Note: the PDK is modified. The flow below ran on ASAP7 with modified .lib files, in which the cells' delays, pin capacitances and power were randomly rescaled. The results are therefore not those of the original ASAP7. The other PDK files (.lef, .gds, wire RC) are unchanged.

### src/rtl/systolic_skew_feeder_pkg.sv
// Shared definitions for the systolic skew feeder: FSM state encoding,
// the drain-length calculation and the FP16 zero used as a bubble value.
package systolic_skew_feeder_pkg;

    typedef enum logic [1:0] {
        ST_IDLE  = 2'd0,
        ST_FEED  = 2'd1,
        ST_DRAIN = 2'd2,
        ST_DONE  = 2'd3
    } feeder_state_e;

    localparam logic [15:0] FP16_ZERO   = 16'h0000;
    localparam logic [15:0] K_COUNT_MAX = 16'hFFFF;

    // Cycles between the last accepted beat leaving the feeder and the
    // far-corner PE holding its final sum. Clamped to at least one cycle so
    // the drain counter always has something to count.
    function automatic int drain_cycles(input int arr_height, input int arr_width,
                                        input int pe_lat);
        int d_s;
        d_s = arr_height + arr_width + pe_lat - 32'sd2;
        if (d_s < 32'sd1) begin
            d_s = 32'sd1;
        end else begin
            d_s = d_s;
        end
        return d_s;
    endfunction

endpackage

### src/rtl/systolic_skew_feeder_lane_delay.sv
// Fixed-depth register delay line for one array-edge lane. The output is
// taken straight from the last stage register.
module lane_delay #(
    parameter int WIDTH = 16,
    parameter int DEPTH = 1
) (
    input  logic             clk,
    input  logic             reset,
    input  logic [WIDTH-1:0] d,
    output logic [WIDTH-1:0] q
);

    logic [WIDTH-1:0] stage_r [DEPTH];

    // Shift chain advancing every cycle; reset flushes every stage to zero.
    always_ff @(posedge clk) begin
        if (reset) begin
            for (int k = 0; k < DEPTH; k++) begin
                stage_r[k] <= {WIDTH{1'b0}};
            end
        end else begin
            stage_r[0] <= d;
            for (int k = 1; k < DEPTH; k++) begin
                stage_r[k] <= stage_r[k-1];
            end
        end
    end

    assign q = stage_r[DEPTH-1];

endmodule

### src/rtl/systolic_skew_feeder.sv
// Skews unskewed A columns / B rows onto the west and north edges of a
// systolic array, inserts zero bubbles on idle cycles, and signals when the
// array accumulators are final after the last K-step of a job.
module systolic_skew_feeder
    import systolic_skew_feeder_pkg::*;
#(
    parameter int WIDTH      = 16,
    parameter int ARR_HEIGHT = 4,
    parameter int ARR_WIDTH  = 4,
    parameter int PE_LAT     = 3
) (
    input  logic                        clk,
    input  logic                        reset,
    input  logic                        s_valid,
    output logic                        s_ready,
    input  logic                        s_last,
    input  logic [ARR_HEIGHT*WIDTH-1:0] s_a,
    input  logic [ARR_WIDTH*WIDTH-1:0]  s_b,
    output logic [ARR_HEIGHT*WIDTH-1:0] out_a,
    output logic [ARR_WIDTH*WIDTH-1:0]  out_b,
    output logic                        out_done_flag,
    output logic                        busy,
    output logic [15:0]                 k_count
);

    localparam logic [15:0] DRAIN_LEN = 16'(drain_cycles(ARR_HEIGHT, ARR_WIDTH, PE_LAT));

    feeder_state_e state_r;
    feeder_state_e next_state_s;

    logic        accept_s;
    logic        ready_nxt_s;
    logic        busy_nxt_s;
    logic        done_nxt_s;
    logic        ready_r;
    logic        busy_r;
    logic        done_r;
    logic [15:0] drain_cnt_r;
    logic [15:0] k_count_r;

    logic [ARR_HEIGHT*WIDTH-1:0] a_feed_s;
    logic [ARR_WIDTH*WIDTH-1:0]  b_feed_s;

    assign accept_s = s_valid & ready_r;

    // State register; reset wins over any beat offered in the same cycle.
    always_ff @(posedge clk) begin
        if (reset) begin
            state_r <= ST_IDLE;
        end else begin
            state_r <= next_state_s;
        end
    end

    // Next-state logic: job start/continue on accepted beats, timed drain.
    always_comb begin
        next_state_s = state_r;
        case (state_r)
            ST_IDLE: begin
                if (accept_s) begin
                    if (s_last) begin
                        next_state_s = ST_DRAIN;
                    end else begin
                        next_state_s = ST_FEED;
                    end
                end else begin
                    next_state_s = ST_IDLE;
                end
            end
            ST_FEED: begin
                if (accept_s && s_last) begin
                    next_state_s = ST_DRAIN;
                end else begin
                    next_state_s = ST_FEED;
                end
            end
            ST_DRAIN: begin
                if (drain_cnt_r <= 16'd1) begin
                    next_state_s = ST_DONE;
                end else begin
                    next_state_s = ST_DRAIN;
                end
            end
            ST_DONE: begin
                next_state_s = ST_IDLE;
            end
            default: begin
                next_state_s = ST_IDLE;
            end
        endcase
    end

    // Output decode from the upcoming state so the flags can be registered
    // and still line up with the state they describe.
    always_comb begin
        ready_nxt_s = 1'b1;
        busy_nxt_s  = 1'b0;
        done_nxt_s  = 1'b0;
        case (next_state_s)
            ST_IDLE: begin
                ready_nxt_s = 1'b1;
                busy_nxt_s  = 1'b0;
                done_nxt_s  = 1'b0;
            end
            ST_FEED: begin
                ready_nxt_s = 1'b1;
                busy_nxt_s  = 1'b1;
                done_nxt_s  = 1'b0;
            end
            ST_DRAIN: begin
                ready_nxt_s = 1'b0;
                busy_nxt_s  = 1'b1;
                done_nxt_s  = 1'b0;
            end
            ST_DONE: begin
                ready_nxt_s = 1'b0;
                busy_nxt_s  = 1'b1;
                done_nxt_s  = 1'b1;
            end
            default: begin
                ready_nxt_s = 1'b1;
                busy_nxt_s  = 1'b0;
                done_nxt_s  = 1'b0;
            end
        endcase
    end

    // Registered status outputs; reset returns to an idle, ready feeder.
    always_ff @(posedge clk) begin
        if (reset) begin
            ready_r <= 1'b1;
            busy_r  <= 1'b0;
            done_r  <= 1'b0;
        end else begin
            ready_r <= ready_nxt_s;
            busy_r  <= busy_nxt_s;
            done_r  <= done_nxt_s;
        end
    end

    // Drain down-counter: loaded on entry to DRAIN, counts to the DONE cycle.
    always_ff @(posedge clk) begin
        if (reset) begin
            drain_cnt_r <= 16'd0;
        end else if ((state_r != ST_DRAIN) && (next_state_s == ST_DRAIN)) begin
            drain_cnt_r <= DRAIN_LEN;
        end else if ((state_r == ST_DRAIN) && (drain_cnt_r != 16'd0)) begin
            drain_cnt_r <= drain_cnt_r - 16'd1;
        end else begin
            drain_cnt_r <= drain_cnt_r;
        end
    end

    // Beat counter: restarts at 1 on a job's first beat, saturates, and
    // holds between jobs so software can read the final K.
    always_ff @(posedge clk) begin
        if (reset) begin
            k_count_r <= 16'd0;
        end else if (accept_s && (state_r == ST_IDLE)) begin
            k_count_r <= 16'd1;
        end else if (accept_s && (state_r == ST_FEED) && (k_count_r != K_COUNT_MAX)) begin
            k_count_r <= k_count_r + 16'd1;
        end else begin
            k_count_r <= k_count_r;
        end
    end

    // Delay-line inputs: captured lane data on accepted beats, FP16 zero otherwise.
    always_comb begin
        if (accept_s) begin
            a_feed_s = s_a;
            b_feed_s = s_b;
        end else begin
            a_feed_s = {ARR_HEIGHT{WIDTH'(FP16_ZERO)}};
            b_feed_s = {ARR_WIDTH{WIDTH'(FP16_ZERO)}};
        end
    end

    // Lane i of either edge is delayed by i+1 cycles to form the wavefront.
    for (genvar i = 0; i < ARR_HEIGHT; i++) begin : g_a_lane
        lane_delay #(
            .WIDTH (WIDTH),
            .DEPTH (i + 1)
        ) u_a_delay (
            .clk   (clk),
            .reset (reset),
            .d     (a_feed_s[i*WIDTH +: WIDTH]),
            .q     (out_a[i*WIDTH +: WIDTH])
        );
    end

    for (genvar j = 0; j < ARR_WIDTH; j++) begin : g_b_lane
        lane_delay #(
            .WIDTH (WIDTH),
            .DEPTH (j + 1)
        ) u_b_delay (
            .clk   (clk),
            .reset (reset),
            .d     (b_feed_s[j*WIDTH +: WIDTH]),
            .q     (out_b[j*WIDTH +: WIDTH])
        );
    end

    assign s_ready       = ready_r;
    assign busy          = busy_r;
    assign out_done_flag = done_r;
    assign k_count       = k_count_r;

endmodule

### config.mk
export PLATFORM = asap7
export DESIGN_NAME = systolic_skew_feeder
export DESIGN_NICKNAME = d
export VERILOG_FILES = /design/src/rtl/systolic_skew_feeder_pkg.sv /design/src/rtl/systolic_skew_feeder_lane_delay.sv /design/src/rtl/systolic_skew_feeder.sv
export SDC_FILE = /design/constraint.sdc
export NUM_CORES = 1
export LEC_CHECK = 0
export BUFFER_PORTS_ARGS = -buffer_cell BUFx2_ASAP7_75t_R
export CORE_MARGIN = 3
export CORE_UTILIZATION = 43
export CORNER = TC
export CTS_CLUSTER_SIZE = 24
export DETAILED_ROUTE_END_ITERATION = 10
export PLACE_DENSITY = 0.79
export RECOVER_POWER = 50
export SETUP_SLACK_MARGIN = 10.0
export SYNTH_ARGS = -nofsm -noshare
export SYNTH_HDL_FRONTEND = slang
export SYNTH_HIERARCHICAL = 1
export SYNTH_MINIMUM_KEEP_SIZE = 0
export SYNTH_SLANG_ARGS = --single-unit
export TC_NLDM_LIB_FILES = /design/modified/asap7sc7p5t_AO_RVT_TT_nldm_211120.lib /design/modified/asap7sc7p5t_INVBUF_RVT_TT_nldm_220122.lib /design/modified/asap7sc7p5t_OA_RVT_TT_nldm_211120.lib /design/modified/asap7sc7p5t_SIMPLE_RVT_TT_nldm_211120.lib /design/modified/asap7sc7p5t_SEQ_RVT_TT_nldm_220123.lib
### constraint.sdc
# times in ps, capacitances in fF
create_clock -name clk -period 190 [get_ports clk]
set_clock_uncertainty 15 [all_clocks]
set_input_delay 57 -clock clk [delete_from_list [all_inputs] [get_ports clk]]
set_output_delay 57 -clock clk [all_outputs]
set_load 2 [all_outputs]
### asap7_excerpts/config.mk
# Excerpt of asap7/config.mk
# A value set with ?= is a default, which the design's own settings replace.
export DONT_USE_CELLS          = *x1p*_ASAP7* *xp*_ASAP7*
export DONT_USE_CELLS          += SDF* ICG*
export MIN_ROUTING_LAYER       ?= M2
export MIN_CLK_ROUTING_LAYER   ?= M4
export MAX_ROUTING_LAYER       ?= M7
### asap7_excerpts/tech.lef
# Excerpt of asap7/lef/asap7_tech_1x_201209.lef
LAYER M1
  TYPE ROUTING ;
  DIRECTION VERTICAL ;
  PITCH 0.036 ;
  WIDTH 0.018 ;
END M1
LAYER M2
  TYPE ROUTING ;
  DIRECTION HORIZONTAL ;
  WIDTH 0.018 ;
  PITCH 0.045 0.036 ;
END M2
LAYER M3
  TYPE ROUTING ;
  DIRECTION VERTICAL ;
  PITCH 0.036 ;
  WIDTH 0.018 ;
END M3
LAYER M4
  TYPE ROUTING ;
  DIRECTION HORIZONTAL ;
  PITCH 0.048 ;
  WIDTH 0.024 ;
END M4
LAYER M5
  TYPE ROUTING ;
  DIRECTION VERTICAL ;
  PITCH 0.048 ;
  WIDTH 0.024 ;
END M5
LAYER M6
  TYPE ROUTING ;
  DIRECTION HORIZONTAL ;
  PITCH 0.064 ;
  WIDTH 0.032 ;
END M6
LAYER M7
  TYPE ROUTING ;
  DIRECTION VERTICAL ;
  PITCH 0.064 ;
  WIDTH 0.032 ;
  TYPE ROUTING ;
  DIRECTION VERTICAL ;
END M7
# Excerpt of asap7/lef/asap7sc7p5t_28_R_1x_220121a.lef
SITE asap7sc7p5t
  CLASS CORE ;
  SIZE 0.054 BY 0.270 ;
END asap7sc7p5t
### asap7_excerpts/setRC.tcl
# Excerpt of asap7/setRC.tcl
# kohm/um and fF/um, for estimates until the routed wires are extracted.
set_layer_rc -layer M2 -resistance 4.62311E-02 -capacitance 1.84542E-01
set_layer_rc -layer M3 -resistance 3.63251E-02 -capacitance 1.53955E-01
set_layer_rc -layer M4 -resistance 2.03083E-02 -capacitance 1.89434E-01
set_layer_rc -layer M5 -resistance 1.93005E-02 -capacitance 1.71593E-01
set_layer_rc -layer M6 -resistance 1.18619E-02 -capacitance 1.76146E-01
set_layer_rc -layer M7 -resistance 1.25311E-02 -capacitance 1.47030E-01
set_wire_rc -signal -resistance 3.23151E-02 -capacitance 1.73323E-01
set_wire_rc -clock -resistance 5.13971E-02 -capacitance 1.44549E-01
### asap7_excerpts/modified/cells.lib
/* modified .lib: these are not the original PDK's values */
/* An excerpt, not the whole library; the values are the modified ones that the flow read. Cells:
   for some kinds of gate, the type with the most total area after synthesis of run 1. Some cells of
   the worst setup path after synthesis of run 1 are included. Delay tables are given for some arcs
   of that path, cut to the rows and columns near its slews and loads. Where several tables fit an
   arc's edges, the slowest sets its delay; tables that set no delay on this path are left out. The
   other tables are samples, cut to their first index points. Units and nominal conditions, the same
   in each file, are given once. Everything else is left out. */
/* /design/modified/asap7sc7p5t_AO_RVT_TT_nldm_211120.lib (modified) */
library (asap7sc7p5t_AO_RVT_TT_nldm_211120) {
  delay_model : table_lookup;
  capacitive_load_unit (1,ff);
  leakage_power_unit : "1pW";
  time_unit : "1ps";
  voltage_unit : "1V";
  input_threshold_pct_fall : 50;
  input_threshold_pct_rise : 50;
  nom_voltage : 0.7;
  output_threshold_pct_fall : 50;
  output_threshold_pct_rise : 50;
  slew_lower_threshold_pct_fall : 10;
  slew_lower_threshold_pct_rise : 10;
  slew_upper_threshold_pct_fall : 90;
  slew_upper_threshold_pct_rise : 90;
  lu_table_template (delay_template_7x7_x1) {
    variable_1 : input_net_transition;
    variable_2 : total_output_net_capacitance;
  }
  cell (AO21x1_ASAP7_75t_R) {
    area : 0.08748;
    leakage_power () {
      value : 71.5865;
    }
    pin (Y) {
      direction : output;
      function : "(A1 * A2) + (B)";
      max_capacitance : 46.08;
    }
    pin (A1) {
      direction : input;
      capacitance : 0.550465;
    }
    pin (A2) {
      direction : input;
      capacitance : 0.56432;
    }
    pin (B) {
      direction : input;
      capacitance : 0.56503;
    }
  }
  cell (AOI221x1_ASAP7_75t_R) {
    area : 0.20412;
    pin (Y) {
      direction : output;
      function : "(!A1 * !B1 * !C) + (!A1 * !B2 * !C) + (!A2 * !B1 * !C) + (!A2 * !B2 * !C)";
      max_capacitance : 46.08;
      timing () {
        related_pin : "B1";
        timing_sense : negative_unate;
        timing_type : combinational;
        when : "(A1 * !A2 * B2 * !C)";
        cell_rise (delay_template_7x7_x1) {
          index_1 ("5, 10, 20");
          index_2 ("0.72, 1.44");
          values ( \
            "8.01778, 10.607", \
            "8.80974, 11.4221", \
            "10.3072, 12.9468" \
          );
        }
      }
    }
    pin (A1) {
      direction : input;
      capacitance : 0.873454;
    }
    pin (A2) {
      direction : input;
      capacitance : 0.827107;
    }
    pin (B1) {
      direction : input;
      capacitance : 0.87314;
    }
    pin (B2) {
      direction : input;
      capacitance : 0.832694;
    }
    pin (C) {
      direction : input;
      capacitance : 0.860561;
    }
  }
}
/* /design/modified/asap7sc7p5t_INVBUF_RVT_TT_nldm_220122.lib (modified) */
library (asap7sc7p5t_INVBUF_RVT_TT_nldm_211120) {
  lu_table_template (delay_template_7x7_x1) {
    variable_1 : input_net_transition;
    variable_2 : total_output_net_capacitance;
  }
  cell (BUFx2_ASAP7_75t_R) {
    area : 0.0729;
    leakage_power () {
      value : 92.7697;
    }
    pin (Y) {
      direction : output;
      function : "A";
      max_capacitance : 92.16;
      timing () {
        related_pin : "A";
        timing_sense : positive_unate;
        timing_type : combinational;
        cell_rise (delay_template_7x7_x1) {
          index_1 ("5, 10, 20");
          index_2 ("1.44, 2.88, 5.76, 11.52");
          values ( \
            "12.3402, 14.7562, 19.1099, 27.4449", \
            "13.6355, 16.0008, 20.4342, 28.7196", \
            "15.9895, 18.3708, 22.7053, 30.9887" \
          );
        }
      }
    }
    pin (A) {
      direction : input;
      capacitance : 0.400709;
    }
  }
  cell (INVx1_ASAP7_75t_R) {
    area : 0.04374;
    leakage_power () {
      value : 40.927;
    }
    pin (Y) {
      direction : output;
      function : "!A";
      max_capacitance : 46.08;
      timing () {
        related_pin : "A";
        timing_sense : negative_unate;
        timing_type : combinational;
        cell_fall (delay_template_7x7_x1) {
          index_1 ("10, 20, 40");
          index_2 ("0.72, 1.44");
          values ( \
            "4.39642, 5.79097", \
            "5.76048, 7.62335", \
            "7.56333, 10.1589" \
          );
        }
      }
    }
    pin (A) {
      direction : input;
      capacitance : 0.539337;
    }
  }
}
/* /design/modified/asap7sc7p5t_OA_RVT_TT_nldm_211120.lib (modified) */
library (asap7sc7p5t_OA_RVT_TT_nldm_211120) {
  lu_table_template (delay_template_7x7_x1) {
    variable_1 : input_net_transition;
    variable_2 : total_output_net_capacitance;
  }
  cell (OAI21x1_ASAP7_75t_R) {
    area : 0.11664;
    leakage_power () {
      value : 107.865;
    }
    pin (Y) {
      direction : output;
      function : "(!A1 * !A2) + (!B)";
      max_capacitance : 46.08;
      timing () {
        related_pin : "A1";
        timing_sense : negative_unate;
        timing_type : combinational;
        cell_rise (delay_template_7x7_x1) {
          index_1 ("5, 10");
          index_2 ("0.72, 1.44");
          values ( \
            "6.50891, 8.30428", \
            "7.46462, 9.27801" \
          );
        }
      }
    }
    pin (A1) {
      direction : input;
      capacitance : 0.967788;
    }
    pin (A2) {
      direction : input;
      capacitance : 0.828672;
    }
    pin (B) {
      direction : input;
      capacitance : 1.0881;
    }
  }
}
/* /design/modified/asap7sc7p5t_SIMPLE_RVT_TT_nldm_211120.lib (modified) */
library (asap7sc7p5t_SIMPLE_RVT_TT_nldm_211120) {
  lu_table_template (delay_template_7x7_x1) {
    variable_1 : input_net_transition;
    variable_2 : total_output_net_capacitance;
  }
  power_lut_template (power_template_7x7_x1) {
    variable_1 : input_transition_time;
    variable_2 : total_output_net_capacitance;
  }
  cell (AND3x1_ASAP7_75t_R) {
    area : 0.08748;
    leakage_power () {
      value : 114.866;
    }
    pin (Y) {
      direction : output;
      function : "(A * B * C)";
      max_capacitance : 46.08;
      timing () {
        related_pin : "A";
        timing_sense : positive_unate;
        timing_type : combinational;
        cell_rise (delay_template_7x7_x1) {
          index_1 ("5, 10");
          index_2 ("0.72, 1.44, 2.88");
          values ( \
            "15.5513, 18.2368, 22.8295", \
            "16.4713, 19.1904, 23.7303" \
          );
        }
      }
      internal_power () {
        related_pin : "C";
        rise_power (power_template_7x7_x1) {
          index_1 ("5, 10");
          index_2 ("0.72, 1.44");
          values ( \
            "0.101919, 0.106365", \
            "0.0985673, 0.102809" \
          );
        }
      }
    }
    pin (A) {
      direction : input;
      capacitance : 0.642833;
    }
    pin (B) {
      direction : input;
      capacitance : 0.602786;
    }
    pin (C) {
      direction : input;
      capacitance : 0.601996;
    }
  }
  cell (NAND2x1_ASAP7_75t_R) {
    area : 0.08748;
    leakage_power () {
      value : 58.3907;
    }
    pin (Y) {
      direction : output;
      function : "(!A) + (!B)";
      max_capacitance : 46.08;
      timing () {
        related_pin : "A";
        timing_sense : negative_unate;
        timing_type : combinational;
        cell_rise (delay_template_7x7_x1) {
          index_1 ("5, 10");
          index_2 ("0.72, 1.44, 2.88");
          values ( \
            "6.53757, 8.40502, 12.0474", \
            "7.61827, 9.54702, 13.1772" \
          );
        }
      }
    }
    pin (A) {
      direction : input;
      capacitance : 0.891165;
    }
    pin (B) {
      direction : input;
      capacitance : 0.891298;
    }
  }
  cell (NOR2x1_ASAP7_75t_R) {
    area : 0.08748;
    leakage_power () {
      value : 44.3139;
    }
    pin (Y) {
      direction : output;
      function : "(!A * !B)";
      max_capacitance : 46.08;
      timing () {
        related_pin : "A";
        timing_sense : negative_unate;
        timing_type : combinational;
        cell_rise (delay_template_7x7_x1) {
          index_1 ("5, 10");
          index_2 ("0.72, 1.44, 2.88");
          values ( \
            "6.07748, 7.91469, 11.534", \
            "7.06208, 8.91379, 12.5519" \
          );
        }
      }
      internal_power () {
        related_pin : "B";
        rise_power (power_template_7x7_x1) {
          index_1 ("5, 10, 20");
          index_2 ("0.72, 1.44, 2.88");
          values ( \
            "0.130006, 0.132554, 0.134385", \
            "0.125884, 0.129805, 0.130893", \
            "0.123054, 0.125143, 0.127465" \
          );
        }
      }
    }
    pin (A) {
      direction : input;
      capacitance : 0.831129;
    }
    pin (B) {
      direction : input;
      capacitance : 0.844259;
    }
  }
  cell (OR3x1_ASAP7_75t_R) {
    area : 0.08748;
    pin (Y) {
      direction : output;
      function : "(A) + (B) + (C)";
      max_capacitance : 46.08;
      timing () {
        related_pin : "C";
        timing_sense : positive_unate;
        timing_type : combinational;
        cell_fall (delay_template_7x7_x1) {
          index_1 ("10, 20, 40, 80");
          index_2 ("1.44, 2.88, 5.76");
          values ( \
            "20.9093, 24.7174, 31.2854", \
            "22.2428, 26.0351, 32.6246", \
            "24.6257, 28.4443, 35.0152", \
            "28.1039, 32.0551, 38.7402" \
          );
        }
      }
    }
    pin (A) {
      direction : input;
      capacitance : 0.632915;
    }
    pin (B) {
      direction : input;
      capacitance : 0.591776;
    }
    pin (C) {
      direction : input;
      capacitance : 0.592082;
    }
  }
  cell (OR4x1_ASAP7_75t_R) {
    area : 0.10206;
    leakage_power () {
      value : 50.6313;
    }
    pin (Y) {
      direction : output;
      function : "(A) + (B) + (C) + (D)";
      max_capacitance : 46.08;
      timing () {
        related_pin : "B";
        timing_sense : positive_unate;
        timing_type : combinational;
        cell_fall (delay_template_7x7_x1) {
          index_1 ("20, 40");
          index_2 ("2.88, 5.76");
          values ( \
            "30.8471, 37.9161", \
            "33.8342, 40.8954" \
          );
        }
      }
    }
    pin (A) {
      direction : input;
      capacitance : 0.637907;
    }
    pin (B) {
      direction : input;
      capacitance : 0.590485;
    }
    pin (C) {
      direction : input;
      capacitance : 0.586121;
    }
    pin (D) {
      direction : input;
      capacitance : 0.606938;
    }
  }
  cell (OR5x1_ASAP7_75t_R) {
    area : 0.11664;
    pin (Y) {
      direction : output;
      function : "(A) + (B) + (C) + (D) + (E)";
      max_capacitance : 46.08;
      timing () {
        related_pin : "D";
        timing_sense : positive_unate;
        timing_type : combinational;
        cell_fall (delay_template_7x7_x1) {
          index_1 ("5, 10");
          index_2 ("2.88, 5.76");
          values ( \
            "36.1571, 43.7471", \
            "36.879, 44.4796" \
          );
        }
      }
    }
    pin (A) {
      direction : input;
      capacitance : 0.552827;
    }
    pin (B) {
      direction : input;
      capacitance : 0.502544;
    }
    pin (C) {
      direction : input;
      capacitance : 0.500766;
    }
    pin (D) {
      direction : input;
      capacitance : 0.501441;
    }
    pin (E) {
      direction : input;
      capacitance : 0.54136;
    }
  }
  cell (XNOR2x2_ASAP7_75t_R) {
    area : 0.16038;
    leakage_power () {
      value : 227.076;
    }
    pin (Y) {
      direction : output;
      function : "(A * B) + (!A * !B)";
      max_capacitance : 92.16;
      timing () {
        related_pin : "A";
        timing_sense : positive_unate;
        timing_type : combinational;
        when : "B";
        cell_rise (delay_template_7x7_x1) {
          index_1 ("5, 10, 20");
          index_2 ("1.44, 2.88");
          values ( \
            "15.194, 17.7582", \
            "15.9951, 18.559", \
            "17.5549, 20.1103" \
          );
        }
      }
    }
    pin (A) {
      direction : input;
      capacitance : 0.87539;
    }
    pin (B) {
      direction : input;
      capacitance : 0.846313;
    }
  }
}
/* /design/modified/asap7sc7p5t_SEQ_RVT_TT_nldm_220123.lib (modified) */
library (asap7sc7p5t_SEQ_RVT_TT_nldm_220123) {
  lu_table_template (delay_template_7x7) {
    variable_1 : input_net_transition;
    variable_2 : total_output_net_capacitance;
  }
  power_lut_template (passive_power_template_7x1) {
    variable_1 : input_transition_time;
  }
  cell (DFFHQNx1_ASAP7_75t_R) {
    area : 0.2916;
    leakage_power () {
      value : 137.842;
    }
    pin (QN) {
      direction : output;
      function : "IQN";
      max_capacitance : 46.08;
      timing () {
        related_pin : "CLK";
        timing_sense : non_unate;
        timing_type : rising_edge;
        cell_rise (delay_template_7x7) {
          index_1 ("5, 10");
          index_2 ("0.72, 1.44, 2.88");
          values ( \
            "28.6002, 31.5727, 36.4139", \
            "29.6529, 32.6287, 37.471" \
          );
        }
      }
    }
    pin (CLK) {
      direction : input;
      capacitance : 0.422515;
      internal_power () {
        when : "(!D * !QN)";
        fall_power (passive_power_template_7x1) {
          index_1 ("5, 10, 20");
          values ( \
            "0.361517, 0.359355, 0.355639" \
          );
        }
      }
    }
    pin (D) {
      direction : input;
      capacitance : 0.497352;
    }
    ff (IQN,IQNN) {
      clocked_on : "CLK";
      next_state : "!D";
    }
  }
}
(results with the modified .lib)
; Yosys cells after proc, flatten, opt, wreduce, memory -nomap -nowiden
; Memories as Yosys holds them, arrays and structs flattened.
; Index checks and enable logic that the tools add are counted.
[totals]
ram_bits = 320
reg_bits = 37
wordCells = 104
input_bits = 132
n_memories = 8
[mem_list]
columns = name, depth, width, rd, rd_clocked_by_memory_dff, write_ports, line_no
row1 = g_a_lane[3].u_a_delay.stage_r, 4, 16, 4, 0, 4, systolic_skew_feeder_lane_delay.sv:13  ; logic [WIDTH-1:0] stage_r [DEPTH];
row2 = g_b_lane[3].u_b_delay.stage_r, 4, 16, 4, 0, 4, systolic_skew_feeder_lane_delay.sv:13
row3 = g_a_lane[2].u_a_delay.stage_r, 3, 16, 3, 0, 3, systolic_skew_feeder_lane_delay.sv:13
row4 = g_b_lane[2].u_b_delay.stage_r, 3, 16, 3, 0, 3, systolic_skew_feeder_lane_delay.sv:13
row5 = g_a_lane[1].u_a_delay.stage_r, 2, 16, 2, 0, 2, systolic_skew_feeder_lane_delay.sv:13
row6 = g_b_lane[1].u_b_delay.stage_r, 2, 16, 2, 0, 2, systolic_skew_feeder_lane_delay.sv:13
row7 = 2 more memories, -, -, -, -, -, -
[classes]
add_sub_neg = 2
bitwise_logic = 19
n_reduce_logical = 19
mux = 39
eq_ne = 8
magnitude_cmp = 1
[op_table]
columns = cell, n
row1 = $mux W16, 20
row2 = $mux W64, 2
row3 = $reduce_or A16 Y1, 2
row4 = $or A1 B1 Y1, 18
row5 = $add A16 B1 Y16 const B, 1
row6 = $le A16 B1 Y1 const B, 1
row7 = $ne A16 B16 Y1 const B, 1
row8 = $reduce_bool A16 Y1, 1
row9 = $sub A16 B1 Y16 const B, 1
row10 = $eq A2 B2 Y1 const B, 4
row11 = $mux W1, 8
row12 = $mux W4, 2
row13 = $pmux W2 S4, 1
row14 = $reduce_or A2 Y1, 4
row15 = $logic_and A1 B1 Y1, 6
row16 = $mux W2, 3
row17 = $pmux W1 S2, 3
row18 = $reduce_or A3 Y1, 2
row19 = $eq A2 B1 Y1 const B, 2
row20 = $logic_not A2 Y1, 2
row21 = $reduce_bool A2 Y1, 2
row22 = $ne A2 B2 Y1 const B, 1
row23 = $and A1 B1 Y1, 1

; Logic depth before layout (Yosys ltp)
; Gate-level depths: netlist of run 1.
[depth]
word_depth = 7
mapped_depth = 7
ltp_nobuf = 5

; Modules after synthesis
; The synthesis of run 1 kept the hierarchy.
[modules_own_cells]
columns = mod, cells_each, instances, seq_area_each_um2, area_each_um2
row1 = lane_delay at g_a_lane[3].u_a_delay ..., 152, 2, 18.662, 27.440
row2 = lane_delay at g_a_lane[2].u_a_delay ..., 134, 2, 13.997, 21.608
row3 = systolic_skew_feeder, 360, 1, 10.789, 39.833
row4 = lane_delay at g_a_lane[1].u_a_delay ..., 100, 2, 9.331, 15.396
row5 = lane_delay at g_a_lane[0].u_a_delay ..., 50, 2, 4.666, 7.698

; Worst setup path before layout of run 1
; OpenSTA, ideal clock, no wires.
[synth_path]
path_type = input-to-reg
from = in s_valid
to = reg k_count_r[15] (netlist: k_count[15])
stages = 6
slack_ps = -15.8
t_arrival_ps = 178.5
setup_ps = 12.3
cell_sequence = BUFx2 > INVx1 > OR5x1 > OR4x1 > OR3x1 > AOI221x1
[synth_between]
elab_chain_len = 3
elab_cells_between_ends = 5
classes_between = 1 x bitwise / 4 x reduce/logical
[synth_lines]
columns = item, line_no
row1 = start: declaration, systolic_skew_feeder.sv:14  ; input logic s_valid,
row2 = $and A1 B1 Y1 *, systolic_skew_feeder.sv:44  ; assign accept_s = s_valid & ready_r;
row3 = "$logic_and A1 B1 Y1, on equally long branches", "systolic_skew_feeder.sv:159, systolic_skew_feeder.sv:161"
row4 = $reduce_or A2 Y1 (no source line) / $logic_and A1 B1 Y1 (equally long branches), -
row5 = end signal: assignment, systolic_skew_feeder.sv:162  ; k_count_r <= k_count_r + 16'd1;
row6 = end signal: assignment, systolic_skew_feeder.sv:164  ; k_count_r <= k_count_r;
row7 = end: declaration, systolic_skew_feeder.sv:39  ; logic [15:0] k_count_r;
; Mark *: on every way between the ends. The rest lies on a longest branch, timed or not.
; A chain may end at the register's enable or synchronous reset.

; Worst setup path after layout of run 1
[layout_path]
from = reg k_count_r[0] (netlist: k_count[0])
to = out k_count[0]
[layout_rtl]
columns = item, line_no
row1 = end: declaration, systolic_skew_feeder.sv:23  ; output logic [15:0] k_count
; No word-level cell between the ends.

; Use of the excerpt's cells after synthesis of run 1
[synth_cells_by_type]
columns = cell, n, total_area_um2
row1 = DFFHQNx1, 357, 104.101
row2 = NOR2x1, 158, 13.822
row3 = AND3x1, 139, 12.160
row4 = BUFx2, 103, 7.509
row5 = INVx1, 155, 6.780
row6 = XNOR2x2, 12, 1.925
row7 = OAI21x1, 7, 0.816
row8 = AO21x1, 9, 0.787
row9 = NAND2x1, 7, 0.612
row10 = OR4x1, 6, 0.612
row11 = OR3x1, 5, 0.437
row12 = AOI221x1, 1, 0.204
row13 = OR5x1, 1, 0.117
row14 = other types (21), 272, 34.234
row15 = total, 1232, 184.116

; Slew, load and delay along the worst setup path after synthesis of run 1
; OpenSTA, ideal clock, no wires.
[synth_path_start]
path_type = input-to-reg
input_arrival_ps = 57.0
[synth_arcs]
columns = cell, arc, edges, input_slew_ps, fanout, load_cap_fF, arc_delay_ps
row1 = BUFx2, A to Y, rise to rise, 0.0, 7, 4.02, 15.2
row2 = INVx1, A to Y, rise to fall, 15.5, 1, 0.50, 4.6
row3 = OR5x1, D to Y, fall to fall, 4.5, 6, 3.79, 38.5
row4 = OR4x1, B to Y, fall to fall, 23.9, 4, 3.38, 32.6
row5 = OR3x1, C to Y, fall to fall, 20.4, 2, 1.46, 22.3
row6 = AOI221x1, B1 to Y, fall to rise, 10.9, 1, 0.50, 8.1
[synth_capture]
t_arrival_ps = 178.5
t_required_ps = 162.7
slack_ps = -15.8

(results with the modified .lib)
==> reports/results.tsv, run 1 <==
metric	value	unit
most common cell in the netlist	DFFHQNx1	
CTS Buf Count	49	
internal power	3010	uW
vias	10800	
Pleak	0.169	uW
HP Class	reg2reg	
Die Wd	26.7	um
Gate power share	11.3	%
Sink Count	357	
Critical Path End Type	output pin	
Max FO, Critical Path	3	
Worst-path clk slew	10	ps
Buf/Inv on CP	3	
VDD IR-drop max	8350	uV
Placer Congestion	0.543	
row count	75	
power per cell area	17000	mW/mm^2
CTS Buffer Depth	3	
Startpoint Class	register	
unrepaired setup endpoints after global routing	true	
Die Height	26.7	um
Vias/cell	5.86	
Fmax achieved	5020	MHz
synth warn	42	
post-synthesis sequential area ratio	56.5	%
Reg2Reg Depth	7	
layout cell share with drive strength beyond 1	49.4	%
Syn Area/Cell	0.149	sq um
Worst-Skew Late Latency	66	ps
Placed Instance Area	201	sq um
Setup Crit Path Kind	reg2out	
DP HPWL	2.86	mm
number of I/O pins	279	
Yosys cell types	34	
Sw Ratio	23.8	%
first-pass detailed-route iteration total	4	
slowest CP cell	DFFHQNx1	
area leader, netlist	DFFHQNx1	
Syn-to-layout area delta	25.9	%
WP data arrival	127	ps
DR WL/cell	2.09	um
final antenna-violating net count	0	
hold_sp	g_a_lane[2].u_a_delay/stage_r[0][20]$_SDFF_PP0_	
#FFs+latches synth	357	
core box area	418	sq um
period utilization	105	%
I/O Buffers	278	
Power Total	3950	uW
violated checks	negative setup slack	
Synth async-reset ratio	0	%
outcome	complete, but fails checks	
H-tree levels	2	
reg-to-reg endpoint	k_count[8]$_SDFFE_PP0P_	
critical path's largest stage delay	30	ps
CTS root buffer	BUFx4	
CP Data Required Time	118	ps
Slew @ Worst Pin	130	ps
crit-path leading delay family	buffers and inverters	
Mapped Nets	1364	
Starting Density	44.1	%
Rel. slew slack	59.3	%
cells along the critical path	BUFx3 > INVx2 > BUFx6f	
Die Footprint	712	sq um
commonest register cell after synthesis	DFFHQNx1	
largest net degree at the start of global routing	50	
Synth area leaders	DFFHQNx1, NOR2x1, AND3x1	
final net count	1791	
setup slack after layout	-9.17	ps
Inserted Diodes	0	
first-pass GRT wire length	5.68	mm
Synth Cell Area	184	sq um
max-cap violations	0	
fill count	1733	
R2R Setup Slk	-5	ps
sequential power share	38.0	%
DRC viols	0	
Hold Path Depth	1	
CTS tree	built	
Final setup viols	12	
clock share of power	50.8	%
fin. max-slew vios	0	
WHS Endpoint	g_a_lane[2].u_a_delay/stage_r[0][36]$_SDFF_PP0_	
GR Overflow Total	0	
final instance area	232	sq um
top cell type's share of synthesized area	56.5	%
Iteration-0 DRC Markers	196	
reg-to-reg startpoint	k_count[1]$_SDFFE_PP0P_	
synth cell count leaders	DFFHQNx1, NOR2x1, INVx1, AND3x1, BUFx2	
vias in the first global route	10700	
net switching power	941	uW
total wire length	3.87	mm
total track usage	6.34	%
final hold viol count	0	
Syn Inst Count	1232	
min Tclk post-route	199	ps
## area by class of cell
cell class | count | area [sq um] | area share [%]
multi-input combinational | 577 | 59.0 | 25.4
inverter | 163 | 7.70 | 3.32
timing repair buffer | 511 | 43.5 | 18.8
sequential | 357 | 104 | 44.9
clock inverter | 11 | 0.758 | 0.327
tap | 150 | 4.37 | 1.89
clock buffer | 79 | 12.4 | 5.36
## worst reg2reg max path, delay by kind of cell (launching register included)
kind	cells	stage delay (ps)
DFF	1	31
xor gates and xnor gates	1	20
and+or+nand+nor	4	94
buffers and inverters	2	30
## layer usage
metal	global-route usage [%]	routed length, um	vias up
M1	-	-	4529
M2	11.3	1220	5462
M3	12.6	1800	600
M4	3.47	472	233
M5	3.73	376	0
M6	0	0	0
M7	0	0	-
## cell families (layout without fill, tap and decap cells)
logic type      after synthesis  count (layout)  share of synthesized area (%)
simple gates                528             528                           28.6
buf+inv                     298             764                           11.5
xor+xnor                     13              13                           1.14
compound gates               36              36                           2.24
flops                       357             357                           56.5
## worst max-delay path by stage
stage / cells after the start / start / slack (ps) / endpoint
5_1_grt: 3 / k_count[5]$_SDFFE_PP0P_ / -19 / k_count[5]
3_5_place_dp: 7 / s_valid / -4 / k_count[8]$_SDFFE_PP0P_
2_1_floorplan: 6 / s_valid / -7 / k_count[15]$_SDFFE_PP0P_
6_report: 3 / k_count[0]$_SDFFE_PP0P_ / -9 / k_count[0]
4_1_cts: 3 / k_count[12]$_SDFFE_PP0P_ / -14 / k_count[12]
3_3_place_gp: 7 / s_valid / -2 / k_count[8]$_SDFFE_PP0P_
## sequential cells by signal (all words and copies together) (netlist names)
name	flops
g_a_lane.u_a_delay/stage_r	160
g_b_lane.u_b_delay/stage_r	160
drain_cnt_r	16
k_count	16
state_r	2
busy	1
out_done_flag	1
s_ready	1
## power by group through the flow
stage,Sequential (uW),Clock (uW),Combinational (uW)
after CTS,1500,2030,448
after global placement,1530,0,372
after detailed placement,1530,0,376
final,1500,2000,445
after floorplan,1530,0,302
after global routing,1500,2100,465
## metrics by stage
stage	utilization (%)	setup WS, ps	cells	TNS, ps	hold slack, ps
after floorplan	-	-6.56	1232	-8.44	12.2
after global placement	48.1	-1.56	1581	-2.10	12.2
after detailed placement	48.1	-4.40	1581	-10.2	12.3
after CTS	55.2	-14.2	1833	-132	0.563
after global routing	55.5	-19.1	1848	-591	4.65
final	55.5	-9.17	1848	-67.8	8.40
## cell usage in the layout (no fill, tap or decap), types with 3 or more instances in the layout
cell type,netlist,layout
DFFHQNx1,357,357
BUFx2,103,277
BUFx3,4,185
NOR2x1,158,158
INVx1,155,148
AND3x1,139,138
AND2x2,89,89
BUFx6f,14,61
AND2x4,60,60
BUFx8,0,46
NOR2x2,40,40
BUFx4,0,18
INVx2,2,16
XNOR2x2,12,12
AND4x1,11,9
AO21x1,9,8
NAND2x1,7,7
OAI21x1,7,7
OR4x1,6,6
OA211x2,6,6
INVx4,2,6
AOI21x1,5,5
OA21x2,5,5
OR3x1,5,5
OR2x2,5,4
AND5x1,3,3
AOI211x1,3,3
## timing repair
item,CTS,global route
setup endpoints to repair,152,167
setup buffers,33,15
hold endpoints to repair,129,2
resized for setup,189,14
hold buffers,129,2
pin swaps,9,18
Power figures use the tool's default switching activity.
==> run 2, diff against run 1 <==
- CORE_UTILIZATION: 43 -> 50
- PLACE_DENSITY: 0.79 -> 0.88
(results with the modified .lib)
==> reports/results.tsv, run 2 (synthesis results as in run 1) <==
metric	value	unit
outcome	complete, but fails checks	
violated checks	negative setup slack	
vias	10700	
GR Overflow Total	0	
total wire length	3.90	mm
CTS tree	built	
reg-to-reg endpoint	k_count[8]$_SDFFE_PP0P_	
Slew @ Worst Pin	153	ps
total track usage	6.81	%
fill count	1432	
unrepaired setup endpoints after global routing	true	
power per cell area	16200	mW/mm^2
hold_sp	s_last	
max-cap violations	0	
layout cell share with drive strength beyond 1	48.3	%
Die Footprint	634	sq um
Worst-path clk slew	10	ps
most frequent cells in the layout	DFFHQNx1, BUFx2, BUFx3, NOR2x1, INVx1	
CTS Buf Count	47	
Worst-Skew Late Latency	64	ps
R2R Setup Slk	-6	ps
Die Wd	25.2	um
Startpoint Class	register	
Iteration-0 DRC Markers	200	
Rel. slew slack	52.0	%
most common cell after layout, fill and taps aside	DFFHQNx1	
Hold Path Depth	3	
min Tclk post-route	198	ps
Max FO, Critical Path	2	
Syn-to-layout area delta	23.3	%
post-layout util	62.8	%
HP Class	in2reg	
I/O Buffers	278	
Final setup viols	8	
WHS Endpoint	drain_cnt_r[15]$_SDFFE_PP0P_	
core box area	361	sq um
final antenna-violating net count	0	
CP Data Required Time	118	ps
final net count	1771	
Starting Density	51.0	%
Placer Congestion	0.545	
Inserted Diodes	0	
CTS Buffer Depth	3	
Reg2Reg Depth	7	
DP Worst Slack	-4.74	ps
vias in the first global route	10200	
first-pass GRT wire length	5.48	mm
WP data arrival	126	ps
Pleak	0.164	uW
setup slack after layout	-8.24	ps
DR WL/cell	2.16	um
final hold viol count	0	
Die Height	25.2	um
number of I/O pins	279	
DRC viols	0	
CTS root buffer	BUFx4	
largest net degree at the start of global routing	46	
Fmax achieved	5040	MHz
reg-to-reg startpoint	k_count[2]$_SDFFE_PP0P_	
Setup Crit Path Kind	reg2out	
first-pass detailed-route iteration total	4	
DP HPWL	2.77	mm
row count	70	
Vias/cell	5.96	
period utilization	104	%
largest registers	g_a_lane.u_a_delay/stage_r: 160 flops, g_b_lane.u_b_delay/stage_r: 160 flops	
final hold slack	4.87	ps
Critical Path End Type	output pin	
fin. max-slew vios	0	
Sink Count	357	
H-tree levels	2	
VDD IR-drop max	7580	uV
## run 2: changes by cell type in the layout (fill, tap and decap cells not counted), sizes merged
cell / before / now
INV: 174 / 167
BUF: 590 / 563
## run 2: what timing repair did
item | CTS | global route
pin swaps | 14 | 19
setup buffers | 32 | 15
endpoints found under the setup margin | 151 | 163
hold buffers | 60 | 60
gates resized for setup | 185 | 7
endpoints found under the hold margin | 62 | 60
## run 2: worst max-delay path by stage
stage                       startpoint                       end  slack, ps  depth (start not counted)
3_3_place_gp                   s_valid   k_count[8]$_SDFFE_PP0P_         -3                          7
6_report       k_count[0]$_SDFFE_PP0P_                k_count[0]         -8                          3
3_5_place_dp                   s_valid   k_count[8]$_SDFFE_PP0P_         -5                          7
2_1_floorplan                  s_valid  k_count[15]$_SDFFE_PP0P_         -7                          6
4_1_cts        k_count[1]$_SDFFE_PP0P_                k_count[1]        -11                          3
5_1_grt        k_count[0]$_SDFFE_PP0P_                k_count[0]        -17                          3
## run 2: routing by layer
metal  vias to the layer above  share of wire [%]  wire [um]  GRT usage (%)
M1                        4474                  -          -              -
M4                         241                 12        450           3.57
M2                        5428                 29       1150           11.6
M7                           -                  0          0              0
M6                           2                  0          0              0
M3                         598                 49       1900           13.1
M5                           2                 10        399           5.57
## run 2: worst max-delay path, cell delays in order, from the launching register on
cell and delay [ps]:
DFFHQNx1 31, BUFx3 15, INVx2 5, BUFx6f 11
## run 2: layout make-up
class                           count  area (sq um)  share of cell area (%)
Clock buffer                       70          10.5                    4.60
Clock inverter                      4         0.262                   0.116
Inverter                          163          7.70                    3.39
Multi-Input combinational cell    577          59.0                    26.0
Sequential cell                   357           104                    45.9
Tap cell                          140          4.08                    1.80
Timing Repair Buffer              493          41.4                    18.3
## run 2: stage by stage
step | cell area [sq um] | cells | total power [uW] | TNS, ps
after detailed placement | 200 | 1564 | 1900 | -13.9
after CTS | 222 | 1730 | 3660 | -84.2
final | 227 | 1804 | 3670 | -46.6
after global routing | 227 | 1804 | 3780 | -221
after global placement | 200 | 1564 | 1890 | -3.92
after floorplan | 184 | 1232 | 1830 | -8.44
## run 2: power breakdown
group / switching, uW / internal [uW]
Clock: 661 / 1070
Combinational: 204 / 235
Sequential: 27.0 / 1470
==> run 3, diff against run 2 <==
- CORE_UTILIZATION: 50 -> 35
- PLACE_DENSITY: 0.88 -> 0.69
(results with the modified .lib)
==> reports/results.tsv, run 3 (synthesis results as in run 1) <==
metric	value	unit
cells along the critical path	BUFx3 > OR4x1 > OR5x1 > BUFx6f > OR3x1 > XNOR2x2 > AND2x2	
CTS root buffer	BUFx8	
Multi-input gate area	59.0	sq um
violated checks	negative setup slack	
fin. max-slew vios	0	
sequential power share	41.6	%
first-pass detailed-route iteration total	4	
Critical Path Sink	k_count[8]$_SDFFE_PP0P_	
M4 Wirelength	484	um
DRT M2 WL	1.21	mm
R2R Setup Slk	-7	ps
HP Class	in2reg	
Syn-to-layout area delta	21.1	%
Crit path depth	7	
total track usage	5.29	%
Final setup viols	10	
vias in the first global route	9957	
Placer Congestion	0.545	
CP Data Required Time	227	ps
vias	10100	
layout cell share with drive strength beyond 1	44.9	%
Reg2Reg Depth	7	
first-pass GRT wire length	5.57	mm
max-cap violations	0	
internal power	2660	uW
net switching power	936	uW
total wire length	3.77	mm
row count	84	
setup slack after layout	-6.51	ps
most frequent cells in the layout	DFFHQNx1, BUFx3, BUFx2, NOR2x1, INVx1	
Startpoint Class	register	
Setup Crit Path Kind	reg2reg	
Worst-Skew Late Latency	63	ps
Iteration-0 DRC Markers	156	
final hold slack	4.54	ps
register area	104	sq um
final antenna-violating net count	0	
Critical Path End Type	register	
largest net degree at the start of global routing	45	
DP HPWL	2.96	mm
Worst-path clk slew	12	ps
Sw Ratio	26.0	%
core box area	519	sq um
power per cell area	16100	mW/mm^2
CTS Buf Count	23	
DR WL/cell	2.18	um
Die Wd	28.9	um
min Tclk post-route	197	ps
Gate power share	11.4	%
largest registers	g_a_lane.u_a_delay/stage_r: 160 flops, g_b_lane.u_b_delay/stage_r: 160 flops	
reg-to-reg startpoint	k_count[0]$_SDFFE_PP0P_	
WP data arrival	233	ps
M3 routed WL	1.57	mm
Max FO, Critical Path	5	
GR Overflow Total	0	
clock share of power	47.0	%
Slew @ Worst Pin	132	ps
Vias/cell	5.86	
Pleak	0.164	uW
number of I/O pins	279	
CTS Buffer Depth	3	
DP Worst Slack	-6.81	ps
Buf/Inv on CP	2	
DRC viols	0	
Die Height	28.9	um
Starting Density	35.5	%
most common cell after layout, fill and taps aside	DFFHQNx1	
Critical Path Start	k_count[0]$_SDFFE_PP0P_	
CTS tree	built	
Sink Count	357	
crit-path leading delay family	simple AND/OR/NAND/NOR gates	
period utilization	103	%
Rel. slew slack	58.8	%
Inserted Diodes	0	
unrepaired setup endpoints after global routing	true	
critical path's largest stage delay	33	ps
Die Footprint	837	sq um
outcome	complete, but fails checks	
H-tree levels	1	
slowest CP cell	OR5x1	
VDD IR-drop max	6150	uV
reg-to-reg endpoint	k_count[8]$_SDFFE_PP0P_	
I/O Buffers	278	
final net count	1671	
fill count	2230	
final hold viol count	0	
Fmax achieved	5090	MHz
hold_sp	s_a[29]	
run 3: cell types whose count changed in the layout (fill, tap and decap cells not counted), moves of 9 or more:
| cell | change |
|---|---|
| BUFx8 | -40 |
| BUFx6f | +20 |
| BUFx16f | +22 |
| BUFx2 | -89 |
| BUFx4 | -19 |
| BUFx3 | -9 |
run 3: worst min path at each step:
stage	end	slack [ps]	cells past startpoint
finish	g_a_lane[1].u_a_delay/stage_r[0][13]$_SDFF_PP0_	5	3
global route	g_b_lane[1].u_b_delay/stage_r[0][5]$_SDFF_PP0_	0.9	3
CTS	g_a_lane[1].u_a_delay/stage_r[0][12]$_SDFF_PP0_	0.6	3
detailed placement	g_a_lane[1].u_a_delay/stage_r[0][20]$_SDFF_PP0_	12	1
global placement	g_a_lane[1].u_a_delay/stage_r[0][30]$_SDFF_PP0_	12	1
floorplan	g_a_lane[1].u_a_delay/stage_r[0][16]$_SDFF_PP0_	12	1
run 3: repair_timing:
action,in CTS,in global routing
cloned,0,0
endpoints found under the setup margin,153,164
setup buffers,32,22
resized for setup,193,19
hold endpoints to repair,31,0
pin swaps,13,18
hold buffers,28,0
run 3: layout make-up:
class                           count  area share [%]
Multi-Input combinational cell    577            26.5
Clock buffer                       31            3.71
Tap cell                          168            2.20
Timing Repair Buffer              417            16.8
Sequential cell                   357            46.7
Clock inverter                     11           0.674
Inverter                          163            3.47
run 3: tightest hold or removal path, cell delays in order:
cell	delay, ps
BUFx2	11
AND3x1	11
AND2x4	11
run 3: power by group through the flow:
stage               Clock, uW  Combinational, uW  Sequential (uW)
floorplan                   0                302             1530
global placement            0                380             1530
detailed placement          0                384             1530
CTS                      1710                416             1500
global route             1780                433             1500
finish                   1690                410             1500
run 3: routing by layer:
metal	vias up	global-route usage (%)
M3	506	9.55
M2	5089	9.37
M6	0	0
M7	-	0
M1	4266	-
M4	241	3.20
M5	4	4.22
run 3: through the flow:
step                power [uW]  cell area (sq um)  setup TNS [ps]  util, %  cells
global route              3710                223            -138     42.9   1724
finish                    3590                223           -40.5     42.9   1724
floorplan                 1830                184           -8.44        -   1232
CTS                       3630                221           -94.6     42.6   1704
detailed placement        1910                202           -12.0     38.9   1602
global placement          1910                202           -5.50     38.9   1602
